### src/rtl/bist_misr_analyzer.sv
// BIST response analyzer: folds NUM_PATTERNS CUT responses into a MISR signature,
// compares the result against GOLDEN and aborts a run that stalls for TIMEOUT idle cycles.
module bist_misr_analyzer #(
    parameter int               WIDTH        = 8,
    parameter logic [WIDTH-1:0] POLY         = 8'hB8,
    parameter logic [WIDTH-1:0] SEED         = 8'h00,
    parameter int               NUM_PATTERNS = 16,
    parameter logic [WIDTH-1:0] GOLDEN       = 8'h00,
    parameter int               TIMEOUT      = 255
) (
    input  logic             clk,
    input  logic             reset,
    input  logic             start,
    input  logic             resp_valid,
    input  logic [WIDTH-1:0] resp_data,
    output logic             resp_ready,
    output logic             busy,
    output logic             done,
    output logic             pass,
    output logic             timeout_err,
    output logic [WIDTH-1:0] signature,
    output logic             bistSignal,
    output logic [1:0]       dbg_state
);

    typedef enum logic [1:0] {
        ST_IDLE  = 2'd0,
        ST_RUN   = 2'd1,
        ST_CHECK = 2'd2,
        ST_DONE  = 2'd3
    } state_t;

    localparam int BW = $clog2(NUM_PATTERNS + 1);
    localparam int IW = $clog2(TIMEOUT + 1);
    localparam logic [BW-1:0] LAST_BEAT  = BW'(NUM_PATTERNS - 1);
    localparam logic [IW-1:0] IDLE_LIMIT = IW'(TIMEOUT);

    state_t           r_state;
    state_t           w_state_next;
    logic [WIDTH-1:0] r_sig;
    logic [BW-1:0]    r_beat_cnt;
    logic [IW-1:0]    r_idle_cnt;
    logic             r_done;
    logic             r_pass;
    logic             r_timeout;
    logic             r_bist;

    logic             w_accept;
    logic             w_last_beat;
    logic             w_idle_expire;
    logic [IW-1:0]    w_idle_inc;
    logic [WIDTH-1:0] w_misr_next;
    logic             w_sig_match;
    logic             w_load;
    logic             w_fire_timeout;
    logic             w_fire_check;

    // Handshake: a response beat transfers on any cycle where resp_valid and
    // resp_ready are both high; resp_ready is high exactly while in RUN.
    assign w_accept      = (r_state == ST_RUN) && resp_valid;
    assign w_last_beat   = w_accept && (r_beat_cnt == LAST_BEAT);
    assign w_idle_inc    = (r_idle_cnt == IDLE_LIMIT) ? r_idle_cnt : r_idle_cnt + IW'(1);
    // A beat arriving on the expiring cycle wins, so expiry requires no valid beat.
    assign w_idle_expire = (r_state == ST_RUN) && !resp_valid && (w_idle_inc == IDLE_LIMIT);
    assign w_misr_next   = {r_sig[WIDTH-2:0], 1'b0}
                         ^ (r_sig[WIDTH-1] ? POLY : '0)
                         ^ resp_data;
    assign w_sig_match   = (r_sig == GOLDEN);

    always_ff @(posedge clk or negedge reset) begin
        if (!reset) begin
            r_state <= ST_IDLE;
        end else begin
            r_state <= w_state_next;
        end
    end

    always_comb begin
        w_state_next   = r_state;
        w_load         = 1'b0;
        w_fire_timeout = 1'b0;
        w_fire_check   = 1'b0;
        case (r_state)
            ST_IDLE: begin
                if (start) begin
                    w_state_next = ST_RUN;
                    w_load       = 1'b1;
                end
            end
            ST_RUN: begin
                if (w_last_beat) begin
                    w_state_next = ST_CHECK;
                end else if (w_idle_expire) begin
                    w_state_next   = ST_DONE;
                    w_fire_timeout = 1'b1;
                end
            end
            ST_CHECK: begin
                w_state_next = ST_DONE;
                w_fire_check = 1'b1;
            end
            ST_DONE: begin
                if (start) begin
                    w_state_next = ST_RUN;
                    w_load       = 1'b1;
                end
            end
            default: begin
                w_state_next = ST_IDLE;
            end
        endcase
    end

    always_ff @(posedge clk or negedge reset) begin
        if (!reset) begin
            r_sig      <= SEED;
            r_beat_cnt <= '0;
            r_idle_cnt <= '0;
            r_done     <= 1'b0;
            r_pass     <= 1'b0;
            r_timeout  <= 1'b0;
            r_bist     <= 1'b0;
        end else begin
            if (w_load) begin
                r_sig      <= SEED;
                r_beat_cnt <= '0;
                r_idle_cnt <= '0;
                r_done     <= 1'b0;
                r_pass     <= 1'b0;
                r_timeout  <= 1'b0;
                r_bist     <= 1'b0;
            end else if (w_accept) begin
                r_sig      <= w_misr_next;
                r_beat_cnt <= r_beat_cnt + BW'(1);
                r_idle_cnt <= '0;
            end else if (r_state == ST_RUN) begin
                r_idle_cnt <= w_idle_inc;
            end

            if (w_fire_timeout) begin
                r_done    <= 1'b1;
                r_pass    <= 1'b0;
                r_timeout <= 1'b1;
                r_bist    <= 1'b0;
            end else if (w_fire_check) begin
                r_done <= 1'b1;
                r_pass <= w_sig_match;
                r_bist <= w_sig_match;
            end
        end
    end

    assign resp_ready  = (r_state == ST_RUN);
    assign busy        = (r_state == ST_RUN) || (r_state == ST_CHECK);
    assign done        = r_done;
    assign pass        = r_pass;
    assign timeout_err = r_timeout;
    assign signature   = r_sig;
    assign bistSignal  = r_bist;
    assign dbg_state   = r_state;

endmodule

### config.mk
export PLATFORM = ihp-sg13g2
export DESIGN_NAME = bist_misr_analyzer
export DESIGN_NICKNAME = d
export VERILOG_FILES = /design/src/rtl/bist_misr_analyzer.sv
export SDC_FILE = /design/constraint.sdc
export NUM_CORES = 1
export LEC_CHECK = 0
export BUFFER_PORTS_ARGS = -buffer_cell sg13g2_buf_2
export CAP_MARGIN = 10
export CORE_MARGIN = 20
export CORE_UTILIZATION = 55
export CTS_BUF_LIST = sg13g2_buf_16
export DETAILED_ROUTE_END_ITERATION = 8
export PLACE_DENSITY = 0.88
export SYNTH_ARGS = -nofsm -noshare
export SYNTH_HDL_FRONTEND = slang
export SYNTH_SLANG_ARGS = --single-unit
### constraint.sdc
create_clock -name clk -period 1.2 [get_ports clk]
set_input_delay 0.12 -clock clk [delete_from_list [all_inputs] [get_ports clk]]
set_output_delay 0.12 -clock clk [all_outputs]
set_load 0.01 [all_outputs]
==> metrics.txt, run 1 <==
outcome=completed; Sink Count=26; crit-path max FO=8; final hold viol count=0; Final Cycle Share=about nine tenths; Crit. End Element=flop; Final Cell Area=around 2900 sq um; max-fanout violation count=0; Post-Syn Nets=~160; RePlAce Congestion=0.473; Area Overhead vs Synth=21.2%; Remaining Overflow, GRT=0; Max clock buf depth=2; layout cell share with drive strength beyond 1=a little under a fifth; Post-DP HPWL=between 3000 and 4000 microns; # port buffers=27; Initial Util=approximately three fifths; WHS Path Cells=3; Cell Area, Placed=~2700 sq um; TritonRoute pass-1 iters=4; hold wc startpoint=resp_data[0]; Seq pwr share=between 50 and 60%; fill cell count=between 150 and 200; Final Slew Violations=0; Final min period=around 1.1 ns; Switching Share=a little under a quarter; total power=3330 uW; vias per cell=6.11; Slew @ Worst Pin=0.235 ns; CP Buf/Inv Count=1; Tap Cells=0; Cells after Synth=~140; hold crit path type=input pin to flop; Worst EP arrival=approximately 1.1 ns; Max Freq=between 900 and 1000 MHz; DR WL/cell=between 20 and 25 microns; Synth top area share=52.6%; CTS root buffer=buf_16; initial DRC count=62; top post-synthesis cells by area=dfrbpq_1 53%, xnor2_1 6.0%, o21ai_1 5.2%; antenna violations before repair=0; FF-to-FF path depth=5; final setup violating endpoints=0; # diodes=0; Post-CTS Setup Bufs=0; H-tree levels=2; end of the worst hold path=signature[0]$_DFFE_PN0P_; vias in the first global route=about 1200; worst path required time=between 1 and 1.5 ns; post-synthesis sequential area ratio=52.6%; Routed WL=around 4400 microns; area leader, netlist=dfrbpq_1; critical path, cell by cell=nand2b_1, nand3_1, buf_1, nand3_1, o21ai_1; Most Frequent Cell on Critical Path=nand3_1; DRC=0; Die Width=around 110 microns; post-cts gate resize count=0; Clock power frac=between 20% and 30%; synth unique cells=27; most common cell after layout, fill and taps aside=buf_2; Die Y=approximately 110 microns; Synth warnings=1; DRT antenna net count=0; critical path launch point type=flop; IO Count=28; core box area=3980 sq um; CTS Hold Bufs=0; Setup TNS=0 ns; Power Internal=about 2500 uW; PwrDens=1130 nW/um^2; Reg2Reg Capture Point=signature[1]$_DFFE_PN0P_; CP Class=flop to flop; Max VDD drop=0.00734 V; Post-Route Skew=around 0.0016 ns; # rows=16; TritonCTS Buffers=5; Skew-Pair Late Insertion Delay=0.13 ns; Clock Pin Slew Worst Setup and Hold Paths=around 0.02 ns; Netlist Area Pre-Place=2420 sq um; most frequent cells in the layout=27 x buf_2, 26 x dfrbpq_1, 15 x nor2_1, 14 x o21ai_1, 13 x nand3_1; first-pass GRT wire length=7200 microns; Comb pwr share=a little over a fifth; static leakage=approximately 0.085 uW; max_cap viols=0; CP max stage cell=dfrbpq_1; Nets=just under 200; CTS tree=built; flop-to-flop setup slack=0.14 ns; total track usage=5.93%; via count=between 1000 and 1500; Avg Synthesized Cell Area=roughly 17 sq um; largest net degree at the start of global routing=9; sw power=approximately 790 uW; CP delay by family, top=simple AND/OR/NAND/NOR gates; reg2reg start=dbg_state[0]$_DFFE_PN0P_; Max-slew headroom=about nine tenths; die area=approximately 11000 sq um; unrepaired setup endpoints after global routing=false; CP peak stage delay=approximately 0.22 ns; synthesized flop and latch total=26
metrics by stage:
step	worst slack, ns	utilization [%]	hold WS (ns)	instances
2_1_floorplan	0.277	-	0.217	144
3_3_place_gp	0.203	67.8	0.298	176
3_5_place_dp	0.160	67.8	0.307	176
4_1_cts	0.153	73.8	0.164	183
5_1_grt	0.0320	73.8	0.190	183
6_report	0.140	73.8	0.167	183
layer usage:
layer   up-vias  wire, microns  global-route usage [%]
Metal1      595              -                       -
Metal2      497           2460                    16.3
Metal3       27           1780                    8.43
Metal4        0            162                       0
Metal5        -              0                       0
synth_stat cells:
cell and instances:
dfrbpq_1 26, nor2_1 15, o21ai_1 14, nand3_1 13
inv_1 10, xnor2_1 10, a21oi_1 9, nand2_1 7
xor2_1 5, nand4_1 4, and2_1 3, buf_1 3
buf_2 3, nor3_1 3, a22oi_1 2, and3_1 2
nand2b_1 2, nand3b_1 2, nor2b_1 2, nor4_1 2
a21o_1 1, a21oi_2 1, a221oi_1 1, and4_1 1
mux2_1 1, nand2b_2 1, nor4_2 1
flip-flops by register name, indices dropped and copies added, names as in the netlist:
| name | count |
|---|---|
| r_beat_cnt | 5 |
| dbg_state | 2 |
| signature | 8 |
| bistSignal | 1 |
| r_idle_cnt | 8 |
| done | 1 |
| timeout_err | 1 |
tightest hold or removal path: cells and delay by family:
family          cells  cell delay [ns]
buf+inv             2             0.09
compound gates      1             0.06
power groups by stage:
stage / Sequential [uW] / Combinational, uW / Clock, uW
after floorplan: 1750 / 421 / 0
after global placement: 1740 / 699 / 0
after detailed placement: 1760 / 716 / 0
after CTS: 1750 / 726 / 871
after global routing: 1780 / 813 / 908
final: 1750 / 715 / 864
worst max path at each step:
stage,startpoint,end,slack (ns),cells after the start
6_report,dbg_state[0]$_DFFE_PN0P_,signature[1]$_DFFE_PN0P_,0.14,5
5_1_grt,dbg_state[0]$_DFFE_PN0P_,signature[0]$_DFFE_PN0P_,0.03,5
4_1_cts,dbg_state[0]$_DFFE_PN0P_,signature[1]$_DFFE_PN0P_,0.15,5
3_5_place_dp,dbg_state[0]$_DFFE_PN0P_,signature[1]$_DFFE_PN0P_,0.16,5
3_3_place_gp,dbg_state[0]$_DFFE_PN0P_,signature[0]$_DFFE_PN0P_,0.20,5
2_1_floorplan,dbg_state[0]$_DFFE_PN0P_,dbg_state[1]$_DFFE_PN0P_,0.28,5
final cells by class:
cell class / count / area [sq um] / area share, %
Clock buffer: 5 / 227 / 7.73
Clock inverter: 2 / 10.9 / 0.371
Multi-Input combinational cell: 102 / 1040 / 35.6
Timing Repair Buffer: 38 / 325 / 11.1
Sequential cell: 26 / 1270 / 43.4
Inverter: 10 / 54.4 / 1.86
kinds of logic after synthesis:
family,Yosys count,share of synthesized area (%)
and+or+nand+nor,58,22.1
AOI/OAI and AO/OA,28,11.2
muxes,1,0.750
xor gates and xnor gates,15,9.00
buffers and inverters,16,4.27
DFF,26,52.6
(Power assumes the default switching activity.)
==> run 2, diff against run 1 <==
--- a/config.mk
+++ b/config.mk
@@ -7,11 +7,11 @@
 export LEC_CHECK = 0
 export BUFFER_PORTS_ARGS = -buffer_cell sg13g2_buf_2
 export CAP_MARGIN = 10
+export CORE_ASPECT_RATIO = 1.2
 export CORE_MARGIN = 20
-export CORE_UTILIZATION = 55
+export CORE_UTILIZATION = 40
 export CTS_BUF_LIST = sg13g2_buf_16
 export DETAILED_ROUTE_END_ITERATION = 8
-export PLACE_DENSITY = 0.88
 export SYNTH_ARGS = -nofsm -noshare
 export SYNTH_HDL_FRONTEND = slang
 export SYNTH_SLANG_ARGS = --single-unit
==> metrics.txt, run 2 (synthesized netlist as in run 1, its figures left out) <==
layout cell share with drive strength beyond 1=19.7%; static leakage=0.184 uW; vias in the first global route=1091; PwrDens=between 1000 and 1500 nW/um^2; Post-DP HPWL=roughly 3600 microns; Cell Area, Placed=around 2700 sq um; Placed Cells=approximately 180; unrepaired setup endpoints after global routing=false; Post-CTS Setup Bufs=0; largest net degree at the start of global routing=9; core box area=around 5600 sq um; worst path required time=about 1.2 ns; max-fanout violation count=0; Final Cell Area=2940 sq um; Post-Route Skew=roughly 0.0015 ns; Final Slew Violations=0; Die Y=between 100 and 150 microns; TritonRoute pass-1 iters=4; Final Non-Filler Cells=between 150 and 200; Comb pwr share=between 20% and 30%; final setup violating endpoints=0; Nets=about 200; CTS tree=built; CTS Hold Bufs=0; Routed WL=about 4600 microns; fill cell count=about 320; final hold viol count=0; H-tree levels=2; DRT antenna net count=0; CTS root buffer=buf_16; Sink Count=26; critical path launch point type=flop; Setup TNS=0 ns; IO Count=28; DR WL/cell=about 25 microns; # rows=21; # port buffers=27; vias per cell=6.07; Power Internal=2540 uW; first-pass GRT wire length=7020 microns; sw power=approximately 790 uW; initial DRC count=57; Switching Share=23.8%; Die Width=~110 microns; Clock Pin Slew Worst Setup and Hold Paths=0.02 ns; CP Class=flop to flop; hold crit path type=input pin to flop; total track usage=under 10%; Max Freq=924 MHz; Initial Util=~43%; max_cap viols=0; Worst EP arrival=approximately 1.1 ns; TritonCTS Buffers=5; post-cts gate resize count=0; Area Overhead vs Synth=21.3%; Seq pwr share=between 50 and 60%; most frequent cells in the layout=28 x buf_2, 26 x dfrbpq_1, 15 x nor2_1, 14 x o21ai_1, 13 x nand3_1; Max-slew headroom=90.1%; Skew-Pair Late Insertion Delay=around 0.13 ns; crit-path max FO=8; die area=13900 sq um; Finished Core Util=a little over half; Remaining Overflow, GRT=0; via count=between 1000 and 1500; Final Cycle Share=between 90% and 100%; Tap Cells=0; Slew @ Worst Pin=approximately 0.25 ns; Final min period=around 1.1 ns; most common cell after layout, fill and taps aside=buf_2; Max clock buf depth=2; Crit. End Element=flop; antenna violations before repair=0; Clock power frac=a little over a quarter; Max VDD drop=0.00975 V; DRC=0; # diodes=0; outcome=completed; RePlAce Congestion=between 0.5 and 0.6
## run 2: cell count changes in the layout (fill, tap and decap cells not counted)
cell | previous run | this run
buf_1 | 11 | 10
buf_2 | 27 | 28
## run 2: area by class of cell
class                           count  area, sq um  share of cell area (%)
Clock inverter                      2         10.9                   0.371
Inverter                           10         54.4                    1.85
Sequential cell                    26         1270                    43.4
Timing Repair Buffer               38          327                    11.1
Clock buffer                        5          227                    7.73
Multi-Input combinational cell    102         1040                    35.5
## run 2: critical path: stages, from the launching register on
cell      delay (ns)
dfrbpq_1        0.22
nand2b_1        0.22
nand3_1         0.12
buf_1           0.19
nand3_1         0.14
o21ai_1         0.06
## run 2: per-stage QoR
step	worst slack (ns)	hold WS [ns]	power (uW)
2_1_floorplan	0.277	0.217	2180
3_3_place_gp	0.182	0.296	2450
3_5_place_dp	0.144	0.302	2480
4_1_cts	0.129	0.156	3360
5_1_grt	0.0431	0.178	3470
6_report	0.118	0.164	3330
## run 2: worst paths after layout
path | start | end | slack, ns | cells after the start
setup / recovery | dbg_state[0]$_DFFE_PN0P_ | signature[2]$_DFFE_PN0P_ | 0.12 | 5
hold / removal | resp_data[0] | signature[0]$_DFFE_PN0P_ | 0.16 | 3
setup reg to reg | dbg_state[0]$_DFFE_PN0P_ | signature[2]$_DFFE_PN0P_ | 0.12 | 5
hold reg to reg | timeout_err$_DFFE_PN0P_ | timeout_err$_DFFE_PN0P_ | 0.31 | 1
max in group asynchronous | reset | r_idle_cnt[6]$_DFFE_PN0P_ | 0.64 | 2
min in group asynchronous | reset | r_beat_cnt[2]$_DFFE_PN0P_ | 0.24 | 1
## run 2: metal layers
layer / routed length, microns / vias to the layer above / track usage, %
Metal1: - / 594 / -
Metal2: 2750 / 498 / 12.9
Metal3: 1770 / 19 / 6.60
Metal4: 76 / 0 / 0
Metal5: 0 / - / 0
## run 2: power groups by stage
stage,Sequential [uW],Clock [uW],Combinational [uW]
4_1_cts,1760,879,722
3_5_place_dp,1770,0,711
6_report,1760,866,709
5_1_grt,1780,909,781
3_3_place_gp,1750,0,700
2_1_floorplan,1750,0,421
